===== config.mk =====
export PLATFORM = ihp-sg13g2
export DESIGN_NAME = ex_mem_reg
export DESIGN_NICKNAME = d
export VERILOG_FILES = /design/src/rtl/ex_mem_reg.sv
export SDC_FILE = /design/constraint.sdc
export NUM_CORES = 1
export LEC_CHECK = 0
export BUFFER_PORTS_ARGS = -buffer_cell sg13g2_buf_2
export CAP_MARGIN = 40
export CORE_ASPECT_RATIO = 0.6
export CORE_MARGIN = 24
export CORE_UTILIZATION = 34
export DETAILED_ROUTE_END_ITERATION = 12
export MAX_ROUTING_LAYER = Metal4
export SLEW_MARGIN = 20
export SYNTH_ARGS = -nofsm -noshare
export SYNTH_HDL_FRONTEND = slang
export SYNTH_SLANG_ARGS = --single-unit

===== constraint.sdc =====
create_clock -name i_clk -period 1.8 [get_ports i_clk]
set_clock_uncertainty 0.1 [all_clocks]
set_input_delay 0.27 -clock i_clk [delete_from_list [all_inputs] [get_ports i_clk]]
set_output_delay 0.27 -clock i_clk [all_outputs]
set_load 0.02 [all_outputs]

===== src/rtl/ex_mem_reg.sv =====
// EX/MEM pipeline register: captures EX results and control for the MEM stage,
// with stall/flush, natural-alignment fault capture and saturating load/store counters.
module ex_mem_reg #(
    parameter int unsigned NB_WIDTH = 32,
    parameter int unsigned NB_REG   = 5,
    parameter int unsigned NB_CNT   = 16
) (
    input  logic                i_clk,
    input  logic                i_reset,
    input  logic                i_valid,
    input  logic [NB_WIDTH-1:0] i_alu_result,
    input  logic [NB_WIDTH-1:0] i_rt_data,
    input  logic [NB_REG-1:0]   i_rd_addr,
    input  logic                i_mem_read,
    input  logic                i_mem_write,
    input  logic [2:0]          i_BHW,
    input  logic                i_reg_write,
    input  logic                i_mem_to_reg,
    input  logic                i_halt,
    input  logic                i_stall,
    input  logic                i_flush,
    input  logic                i_exc_clear,
    output logic                o_valid,
    output logic [NB_WIDTH-1:0] o_mem_addr,
    output logic [NB_WIDTH-1:0] o_mem_data,
    output logic                o_mem_read_CU,
    output logic                o_mem_write_CU,
    output logic [2:0]          o_BHW_CU,
    output logic [NB_REG-1:0]   o_rd_addr,
    output logic                o_reg_write,
    output logic                o_mem_to_reg,
    output logic                o_halt,
    output logic                o_misalign,
    output logic [NB_WIDTH-1:0] o_bad_addr,
    output logic [NB_CNT-1:0]   o_load_count,
    output logic [NB_CNT-1:0]   o_store_count
);

    logic addr_bad;
    logic misaligned;
    logic take;
    logic capture;
    logic load_inc;
    logic store_inc;

    // Alignment check and qualification of the instruction being captured
    always_comb begin
        addr_bad = 1'b0;
        case (i_BHW[1:0])
            2'b00:   addr_bad = 1'b0;
            2'b01:   addr_bad = i_alu_result[0];
            default: addr_bad = |i_alu_result[1:0];
        endcase
        misaligned = i_valid & (i_mem_read | i_mem_write) & addr_bad;
        take       = i_valid & ~misaligned;
        capture    = ~i_stall & ~i_flush;
        load_inc   = capture & take & i_mem_read  & (o_load_count  != '1);
        store_inc  = capture & take & i_mem_write & (o_store_count != '1);
    end

    // Pipeline payload and control
    always_ff @(posedge i_clk or negedge i_reset) begin
        if (!i_reset) begin
            o_valid        <= 1'b0;
            o_mem_addr     <= '0;
            o_mem_data     <= '0;
            o_mem_read_CU  <= 1'b0;
            o_mem_write_CU <= 1'b0;
            o_BHW_CU       <= 3'b000;
            o_rd_addr      <= '0;
            o_reg_write    <= 1'b0;
            o_mem_to_reg   <= 1'b0;
            o_halt         <= 1'b0;
        end else if (i_flush) begin
            o_valid        <= 1'b0;
            o_mem_addr     <= '0;
            o_mem_data     <= '0;
            o_mem_read_CU  <= 1'b0;
            o_mem_write_CU <= 1'b0;
            o_BHW_CU       <= 3'b000;
            o_rd_addr      <= '0;
            o_reg_write    <= 1'b0;
            o_mem_to_reg   <= 1'b0;
            o_halt         <= 1'b0;
        end else if (!i_stall) begin
            o_valid        <= take;
            o_mem_addr     <= i_alu_result;
            o_mem_data     <= i_rt_data;
            o_mem_read_CU  <= take & i_mem_read;
            o_mem_write_CU <= take & i_mem_write;
            o_BHW_CU       <= i_BHW;
            o_rd_addr      <= i_rd_addr;
            o_reg_write    <= take & i_reg_write;
            o_mem_to_reg   <= i_valid & i_mem_to_reg;
            o_halt         <= take & i_halt;
        end
    end

    // Sticky fault: a new fault beats a coincident clear and reloads the address
    always_ff @(posedge i_clk or negedge i_reset) begin
        if (!i_reset) begin
            o_misalign <= 1'b0;
            o_bad_addr <= '0;
        end else if (!i_stall) begin
            if (!i_flush && misaligned) begin
                o_misalign <= 1'b1;
                if (!o_misalign || i_exc_clear) begin
                    o_bad_addr <= i_alu_result;
                end
            end else if (i_exc_clear) begin
                o_misalign <= 1'b0;
            end
        end
    end

    // Saturating debug counters, cleared only by reset
    always_ff @(posedge i_clk or negedge i_reset) begin
        if (!i_reset) begin
            o_load_count  <= '0;
            o_store_count <= '0;
        end else begin
            if (load_inc) begin
                o_load_count <= o_load_count + NB_CNT'(1);
            end
            if (store_inc) begin
                o_store_count <= o_store_count + NB_CNT'(1);
            end
        end
    end

endmodule


==> impl_metrics.ini, run 1 <==
[setup_path]
critical_path.startpoint_type = input port
worst_path_arrival_time_ns = 1.80
path_class = in2reg
critPathMaxFanout = 5
worstSetupEndpointType = flip-flop
required_time_at_the_endpoint_of_the_critical_path_ns = 1.94

[logic_synthesis]
post-synth-top-area-cell = sg13g2_dfrbpq_1
yosys_warnings = 1
synthesis.area_per_instance_um2 = 20.0
syn_area_um2 = 11100
dominant_cell_by_count_in_the_synthesized_netlist = sg13g2_dfrbpq_1
synth.top_cells.by_count = sg13g2_dfrbpq_1, sg13g2_nand2_1, sg13g2_a21oi_1
synth_unique_cells = 26
seq_area_frac_synth = 0.633
netlist_top_cells_area = sg13g2_dfrbpq_1, sg13g2_a21oi_1, sg13g2_mux2_1, sg13g2_nand2b_1, sg13g2_nand2_1
yosys_most_used_dff = sg13g2_dfrbpq_1
syn_nets = 635
synth_top_cell_area_share = 0.633
post_synth_inst_count = 552
ys_ff_latch = 143

[cells_and_area]
final_area_um2 = 16200
final_core_utilization = 0.510
ratio_of_cells_with_drive_above_1_in_the_final_layout = 0.303
layout.nets = 1017
biggestRegsByFlops = o_bad_addr x32, o_mem_addr x32, o_mem_data x32
antennaDiodeCount = 0
areaGrowthSynthToFinish_pct = 46.0
final.fill_count = 1716

[power_and_ir_drop]
maximum_ir_drop_on_the_vdd_rail_mv = 5.43
power.static_leakage_nw = 1110
post-layout-total-power_mw = 9.65
pwr_density_cell_nw_per_um2 = 597

[global_routing]
overflow_after_grt = 0
first_global_vias = 5833
grt_max_degree = 17
antenna_found_initial = 0
global_route_wire_length_before_repair_um = 43000
grt_util_all_layers = 0.0981

[placement]
gpl.final_weighted_congestion = 0.733
count_of_input_and_output_buffers = 225
post_detailed_placement_half_perimeter_wirelength_um = 22300
place_area_um2 = 13400

[job]
max-cap-violations = 0

[sta]
post-route-min-period_ns = 1.65
timing.final.hold_violations = 0
drv_slew = 0
max_freq_mhz = 606
fin_crit_sh = 0.917
timing.final.setup_violations = 0
rsz_0062_raised_after_global_routing = no
worst_hold_slack_ns = 0.00954
tightest_slew_ns = 0.344
max_slew_margin = 0.863
fanout_violations = 1
fin_tns_setup_ns = 0

[die]
coreArea_um2 = 31700
taps = 0
placement_rows = 36
initial_core_util = 0.349
die_area_um2 = 52700
pin_count = 226
die_h_um = 188
die_width_um = 281

[clock_tree]
cts_htree_levels = 5
cell_at_the_root_of_the_clock_tree = sg13g2_buf_8
ctsLongestPathBuffers = 3
tritoncts_sink_count = 143
clock_slew_seen_by_the_registers_of_the_worst_setup_and_hold_paths_ns = 0.03
worstSkewPairLatency_ns = 0.37
cts_tree = built
cts_inserted_buffers = 49

[drt]
ant_nets = 0
detail_route.wl_per_cell_um = 30.6
routed-via-count = 5238
drt_iter0_drc = 200
vias_per_cell = 5.53
finalWirelength_um = 29000
drc = 0
route.metal3.wl_um = 14100
metal2Wirelength_um = 14800
firstDrtPassIters = 4
routed_wire_length_on_metal4_um = 111

[status]
run_status = finished with violations
failed_checks = max-fanout violations

[hold_path]
hold_class = in2reg
-- final cells by class --
type,count,area (um^2),share of cell area
sequential,143,7010,0.434
timing repair buffer,365,3760,0.233
inverter,6,32.7,0.00202
clock buffer,49,1500,0.0931
clock inverter,15,81.6,0.00506
multi-input combinational,369,3770,0.233
-- final timing paths --
| kind | startpoint | endpoint | slack (ns) | depth (start not counted) |
|---|---|---|---|---|
| hold / removal | i_mem_to_reg | o_mem_to_reg | 0.01 | 3 |
| min in group asynchronous | i_reset | o_bad_addr[0] | 0.26 | 2 |
| hold reg to reg | o_store_count[3] | o_store_count[3] | 0.19 | 1 |
| setup / recovery | i_alu_result[1] | o_load_count[11] | 0.15 | 8 |
| max in group asynchronous | i_reset | o_mem_addr[1] | 0.96 | 3 |
| setup reg to reg | o_store_count[1] | o_store_count[10] | 0.36 | 5 |
-- what timing repair did --
| item | in CTS | in global routing |
|---|---|---|
| resized for setup | 0 | 0 |
| setup buffers | 0 | 2 |
| setup endpoints to repair | 0 | 1 |
| hold endpoints to repair | 98 | 0 |
| hold buffers | 71 | 0 |
-- stage by stage --
stage	setup slack, ns	cells
floorplan	0.432	552
global placement	0.208	810
detailed placement	0.117	810
CTS	0.112	945
global route	0.0640	947
finish	0.149	947
-- kinds of logic (layout without fill, tap and decap cells) --
family / count (synthesis) / in the layout / synth area share
AOI/OAI and AO/OA: 90 / 90 / 0.0763
buffers and inverters: 40 / 435 / 0.0261
and+or+nand+nor: 221 / 221 / 0.175
DFF: 143 / 143 / 0.633
muxes: 39 / 39 / 0.0640
xor gates and xnor gates: 19 / 19 / 0.0249
-- report_power, final --
group          switching, mW  total, mW  internal [mW]
logic                  0.508      0.990          0.482
registers              0.139       4.85           4.71
clock network           1.15       3.80           2.66
-- cell usage in the layout (no fill, tap or decap), types with 4 or more instances in the layout --
cell,synthesis,routed
sg13g2_buf_16,0,16
sg13g2_mux2_1,39,39
sg13g2_nand2b_1,76,76
sg13g2_buf_1,29,60
sg13g2_buf_4,0,5
sg13g2_dfrbpq_1,143,143
sg13g2_a21oi_1,78,78
sg13g2_a21o_1,6,6
sg13g2_nor2b_1,4,4
sg13g2_buf_2,5,228
sg13g2_and2_1,7,7
sg13g2_nand4_1,12,12
sg13g2_xor2_1,4,4
sg13g2_nor2_1,8,8
sg13g2_buf_8,0,34
sg13g2_nand3_1,11,11
sg13g2_dlygate4sd3_1,0,71
sg13g2_and4_1,7,7
sg13g2_inv_1,6,21
sg13g2_nand2_1,87,87
sg13g2_xnor2_1,15,15
-- layer usage --
layer,GRT usage,vias up,part of all wire
Metal5,-,-,0
Metal4,0,0,0.0038
Metal3,0.127,13,0.49
Metal2,0.159,2468,0.51
Metal1,-,2757,-
-- critical path, stage by stage --
cell and delay (ns):
sg13g2_dlygate4sd3_1 0.38, sg13g2_buf_2 0.10, sg13g2_o21ai_1 0.20, sg13g2_nand4_1 0.24, sg13g2_nor4_2 0.28, sg13g2_buf_1 0.15
sg13g2_nand2_1 0.07, sg13g2_xnor2_1 0.09
No activity file was read; power rests on OpenSTA's default activity.
==> run 2: changes to the inputs <==
Settings changed: CELL_PAD_IN_SITES_DETAIL_PLACEMENT from default to 0, CELL_PAD_IN_SITES_GLOBAL_PLACEMENT from default to 2, PLACE_DENSITY_LB_ADDON from default to 0.1.
==> impl_metrics.ini, run 2 (synthesis results as in run 1) <==
[global_routing]
grt_max_degree = 17
antenna_found_initial = 0
grt_util_all_layers = 0.0998
overflow_after_grt = 0
first_global_vias = 5878
global_route_wire_length_before_repair_um = 43800

[hold_path]
hold_path.startpoint = i_BHW[0]
number_of_stages_on_the_worst_hold_path = 3
hold_end = o_BHW_CU[0]
hold_class = in2reg

[setup_path]
r2r_end = o_store_count[10]
critical-path-top-delay-family = simple AND/OR/NAND/NOR gates
longest_individual_stage_delay_on_the_worst_path_ns = 0.38
r2r_slack_ns = 0.38
critical_path.n_buffers_inverters = 2
critical_path.startpoint_type = input port
worstSetupEndpointType = flip-flop
worstRegToRegCells = 5
worst_r2r_startpoint = o_store_count[2]
required_time_at_the_endpoint_of_the_critical_path_ns = 1.95
critPathMaxFanout = 5
worst_path_arrival_time_ns = 1.84
worstPathCellList = dlygate4sd3_1 > buf_2 > o21ai_1 > and4_1 > nand4_1 > nor3_2 > mux2_1
path_class = in2reg
crit_path_top_delay_cell = sg13g2_dlygate4sd3_1

[clock_tree]
cts_htree_levels = 5
cts_inserted_buffers = 49
worstSkewPairLatency_ns = 0.37
cell_at_the_root_of_the_clock_tree = sg13g2_buf_8
cts_tree = built
tritoncts_sink_count = 143
ctsLongestPathBuffers = 3
clock_slew_seen_by_the_registers_of_the_worst_setup_and_hold_paths_ns = 0.02
ctsResizeCount = 0

[cells_and_area]
ratio_of_cells_with_drive_above_1_in_the_final_layout = 0.295
antennaDiodeCount = 0
final_area_um2 = 16200
layout.cells.most_common_list = sg13g2_buf_2, sg13g2_dfrbpq_1, sg13g2_nand2_1, sg13g2_a21oi_1, sg13g2_nand2b_1
finalNonFillerCells = 953
biggestRegsByFlops = o_bad_addr x32, o_mem_addr x32, o_mem_data x32
final_core_utilization = 0.511
layout.nets = 1023
areaGrowthSynthToFinish_pct = 46.3
final.fill_count = 1775
layout.cells.most_common = sg13g2_buf_2

[placement]
post_detailed_placement_half_perimeter_wirelength_um = 22900
gpl.final_weighted_congestion = 0.706
count_of_input_and_output_buffers = 225
placed_cells_incl_taps = 813
place_area_um2 = 13400

[power_and_ir_drop]
maximum_ir_drop_on_the_vdd_rail_mv = 7.75
post-layout-total-power_mw = 9.66
pwr_density_cell_nw_per_um2 = 597
power.static_leakage_nw = 1100

[drt]
drc = 0
firstDrtPassIters = 4
drt_iter0_drc = 244
vias_per_cell = 5.47
ant_nets = 0
routed_wire_length_on_metal4_um = 169
route.metal3.wl_um = 13100
metal2Wirelength_um = 15900
finalWirelength_um = 29200
routed-via-count = 5212
detail_route.wl_per_cell_um = 30.7

[sta]
fanout_violations = 1
max_freq_mhz = 591
drv_slew = 0
post-route-min-period_ns = 1.69
tightest_slew_ns = 0.306
max_slew_margin = 0.878
fin_tns_setup_ns = 0
timing.final.hold_violations = 0
rsz_0062_raised_after_global_routing = no
timing.final.setup_violations = 0
fin_crit_sh = 0.940

[die]
die_area_um2 = 52700
placement_rows = 36
die_width_um = 281
die_h_um = 188
coreArea_um2 = 31700
pin_count = 226
initial_core_util = 0.349
taps = 0

[status]
failed_checks = max-fanout violations
run_status = finished with violations

[job]
max-cap-violations = 0
==> run 2: tightest hold or removal path, cell delays in order <==
cell,delay [ns]
sg13g2_buf_2,0.07
sg13g2_nand2b_1,0.05
sg13g2_a21oi_1,0.06
==> run 2: worst max-delay path by stage <==
stage,start,endpoint,slack (ns),depth (start not counted)
6_report,i_alu_result[0],o_load_count[14],0.11,7
5_1_grt,i_alu_result[1],o_load_count[14],0.01,7
4_1_cts,i_alu_result[1],o_load_count[10],0.13,7
3_5_place_dp,i_alu_result[0],o_load_count[14],0.14,6
3_3_place_gp,i_alu_result[1],o_load_count[11],0.16,7
2_1_floorplan,i_stall,o_load_count[14],0.43,7
==> run 2: timing repair <==
item | CTS | global route
hold endpoints to repair | 102 | 1
setup endpoints to repair | 0 | 2
setup buffers | 0 | 1
hold buffers | 74 | 1
==> run 2: power by group <==
| group | switching (mW) | total, mW | internal (mW) |
|---|---|---|---|
| combinational | 0.505 | 0.988 | 0.483 |
| sequential | 0.147 | 4.86 | 4.71 |
| clock | 1.15 | 3.81 | 2.66 |
| total | 1.80 | 9.66 | 7.85 |
==> run 2: cell type report <==
type | instances | area, um^2 | area share
sequential | 143 | 7010 | 0.433
timing repair buffer | 371 | 3790 | 0.234
multi-input combinational | 369 | 3770 | 0.233
clock buffer | 49 | 1500 | 0.0929
clock inverter | 15 | 81.6 | 0.00504
inverter | 6 | 32.7 | 0.00202
==> run 2: metrics by stage <==
step	hold slack [ns]	setup slack [ns]
after floorplan	0.225	0.432
after global placement	0.183	0.162
after detailed placement	0.189	0.144
after CTS	0.00269	0.135
after global routing	0.00413	0.0134
final	0.0275	0.109
==> run 2: metal layers <==
layer / track usage / part of all wire / vias up
Metal1: - / - / 2771
Metal2: 0.174 / 0.54 / 2413
Metal3: 0.120 / 0.45 / 28
Metal4: 0 / 0.0058 / 0
Metal5: - / 0 / -
==> run 3: changes to the inputs <==
Settings changed: CORE_ASPECT_RATIO 0.6 to default, SLEW_MARGIN 20 to default.
==> impl_metrics.ini, run 3 (synthesis results as in run 1) <==
[die]
die_area_um2 = 52200
coreArea_um2 = 32000
die_width_um = 228
taps = 0
pin_count = 226
initial_core_util = 0.346
die_h_um = 228
placement_rows = 47

[drt]
ant_nets = 0
finalWirelength_um = 28700
vias_per_cell = 5.42
drt_iter0_drc = 222
drc = 0
routed-via-count = 5168
detail_route.wl_per_cell_um = 30.0
firstDrtPassIters = 4

[cells_and_area]
layout.nets = 1024
antennaDiodeCount = 0
layout.cells.most_common = sg13g2_buf_2
layout.cells.most_common_list = sg13g2_buf_2, sg13g2_dfrbpq_1, sg13g2_nand2_1, sg13g2_a21oi_1, sg13g2_nand2b_1
ratio_of_cells_with_drive_above_1_in_the_final_layout = 0.296
biggestRegsByFlops = o_bad_addr x32, o_mem_addr x32, o_mem_data x32
areaGrowthSynthToFinish_pct = 46.3
final.fill_count = 1819

[power_and_ir_drop]
pwr_density_cell_nw_per_um2 = 595
power.static_leakage_nw = 1110
maximum_ir_drop_on_the_vdd_rail_mv = 6.13
post-layout-total-power_mw = 9.63

[global_routing]
global_route_wire_length_before_repair_um = 42800
grt_max_degree = 17
antenna_found_initial = 0
first_global_vias = 5813
overflow_after_grt = 0
grt_util_all_layers = 0.102

[setup_path]
worstSetupEndpointType = flip-flop
required_time_at_the_endpoint_of_the_critical_path_ns = 1.95
critical_path.startpoint_type = input port
worstRegToRegCells = 5
worst_path_arrival_time_ns = 1.77
critPathMaxFanout = 8
path_class = in2reg

[clock_tree]
cell_at_the_root_of_the_clock_tree = sg13g2_buf_8
tritoncts_sink_count = 143
clock_slew_seen_by_the_registers_of_the_worst_setup_and_hold_paths_ns = 0.02
cts-hold-fix-buffers = 74
post_cts.repair.setup_buffers = 0
ctsLongestPathBuffers = 3
worstSkewPairLatency_ns = 0.37
cts_htree_levels = 5
cts_tree = built
ctsResizeCount = 0
cts_inserted_buffers = 49

[sta]
fin_crit_sh = 0.903
post-route-min-period_ns = 1.62
worst_hold_slack_ns = 0.0279
max_freq_mhz = 616
fanout_violations = 1
timing.final.hold_violations = 0
tightest_slew_ns = 0.284
timing.final.setup_violations = 0
max_slew_margin = 0.887
drv_slew = 0
fin_tns_setup_ns = 0
rsz_0062_raised_after_global_routing = no

[placement]
gpl.final_weighted_congestion = 0.727
post_detailed_placement_half_perimeter_wirelength_um = 22800
count_of_input_and_output_buffers = 225

[status]
run_status = finished with violations
failed_checks = max-fanout violations

[hold_path]
hold_class = in2reg
number_of_stages_on_the_worst_hold_path = 3

[job]
max-cap-violations = 0
==> run 3: path summary, 6_finish.rpt <==
path | from | end | slack [ns]
setup reg to reg | o_store_count[2] | o_store_count[10] | 0.38
hold / removal | i_alu_result[0] | o_mem_addr[0] | 0.03
hold reg to reg | o_store_count[3] | o_store_count[3] | 0.19
max in group asynchronous | i_reset | o_rd_addr[1] | 1.04
setup / recovery | i_alu_result[1] | o_bad_addr[24] | 0.18
min in group asynchronous | i_reset | o_bad_addr[8] | 0.23
==> run 3: cell type report <==
class / instances / area, um^2 / share of cell area
clock inverter: 15 / 81.6 / 0.00504
timing repair buffer: 372 / 3790 / 0.234
clock buffer: 49 / 1500 / 0.0929
sequential: 143 / 7010 / 0.433
multi-input combinational: 369 / 3770 / 0.233
inverter: 6 / 32.7 / 0.00202
==> run 3: report_power, final <==
group,internal [mW],switching [mW]
Combinational,0.483,0.502
Clock,2.66,1.13
Sequential,4.71,0.141
==> run 3: layer usage <==
layer   vias up  part of all wire  GRT usage  wire (um)
Metal5        -                 0          -          0
Metal4        0             0.011          0        301
Metal3       23              0.47      0.123      13500
Metal2     2373              0.52      0.176      14900
Metal1     2772                 -          -          -
==> run 3: stage by stage <==
step                setup WS (ns)  std cells  utilization  area, um^2
global placement            0.182        816        0.419       13400
finish                      0.175        954        0.506       16200
CTS                         0.203        954        0.506       16200
detailed placement          0.178        816        0.419       13400
global route                0.106        954        0.506       16200
floorplan                   0.432        552            -       11100
==> run 3: worst max-delay path: stages <==
cell and delay (ns):
sg13g2_dlygate4sd3_1 0.38, sg13g2_buf_2 0.10, sg13g2_o21ai_1 0.14, sg13g2_buf_1 0.13
sg13g2_a21oi_1 0.11, sg13g2_nand3_1 0.06, sg13g2_buf_4 0.12, sg13g2_buf_1 0.24
sg13g2_mux2_1 0.22
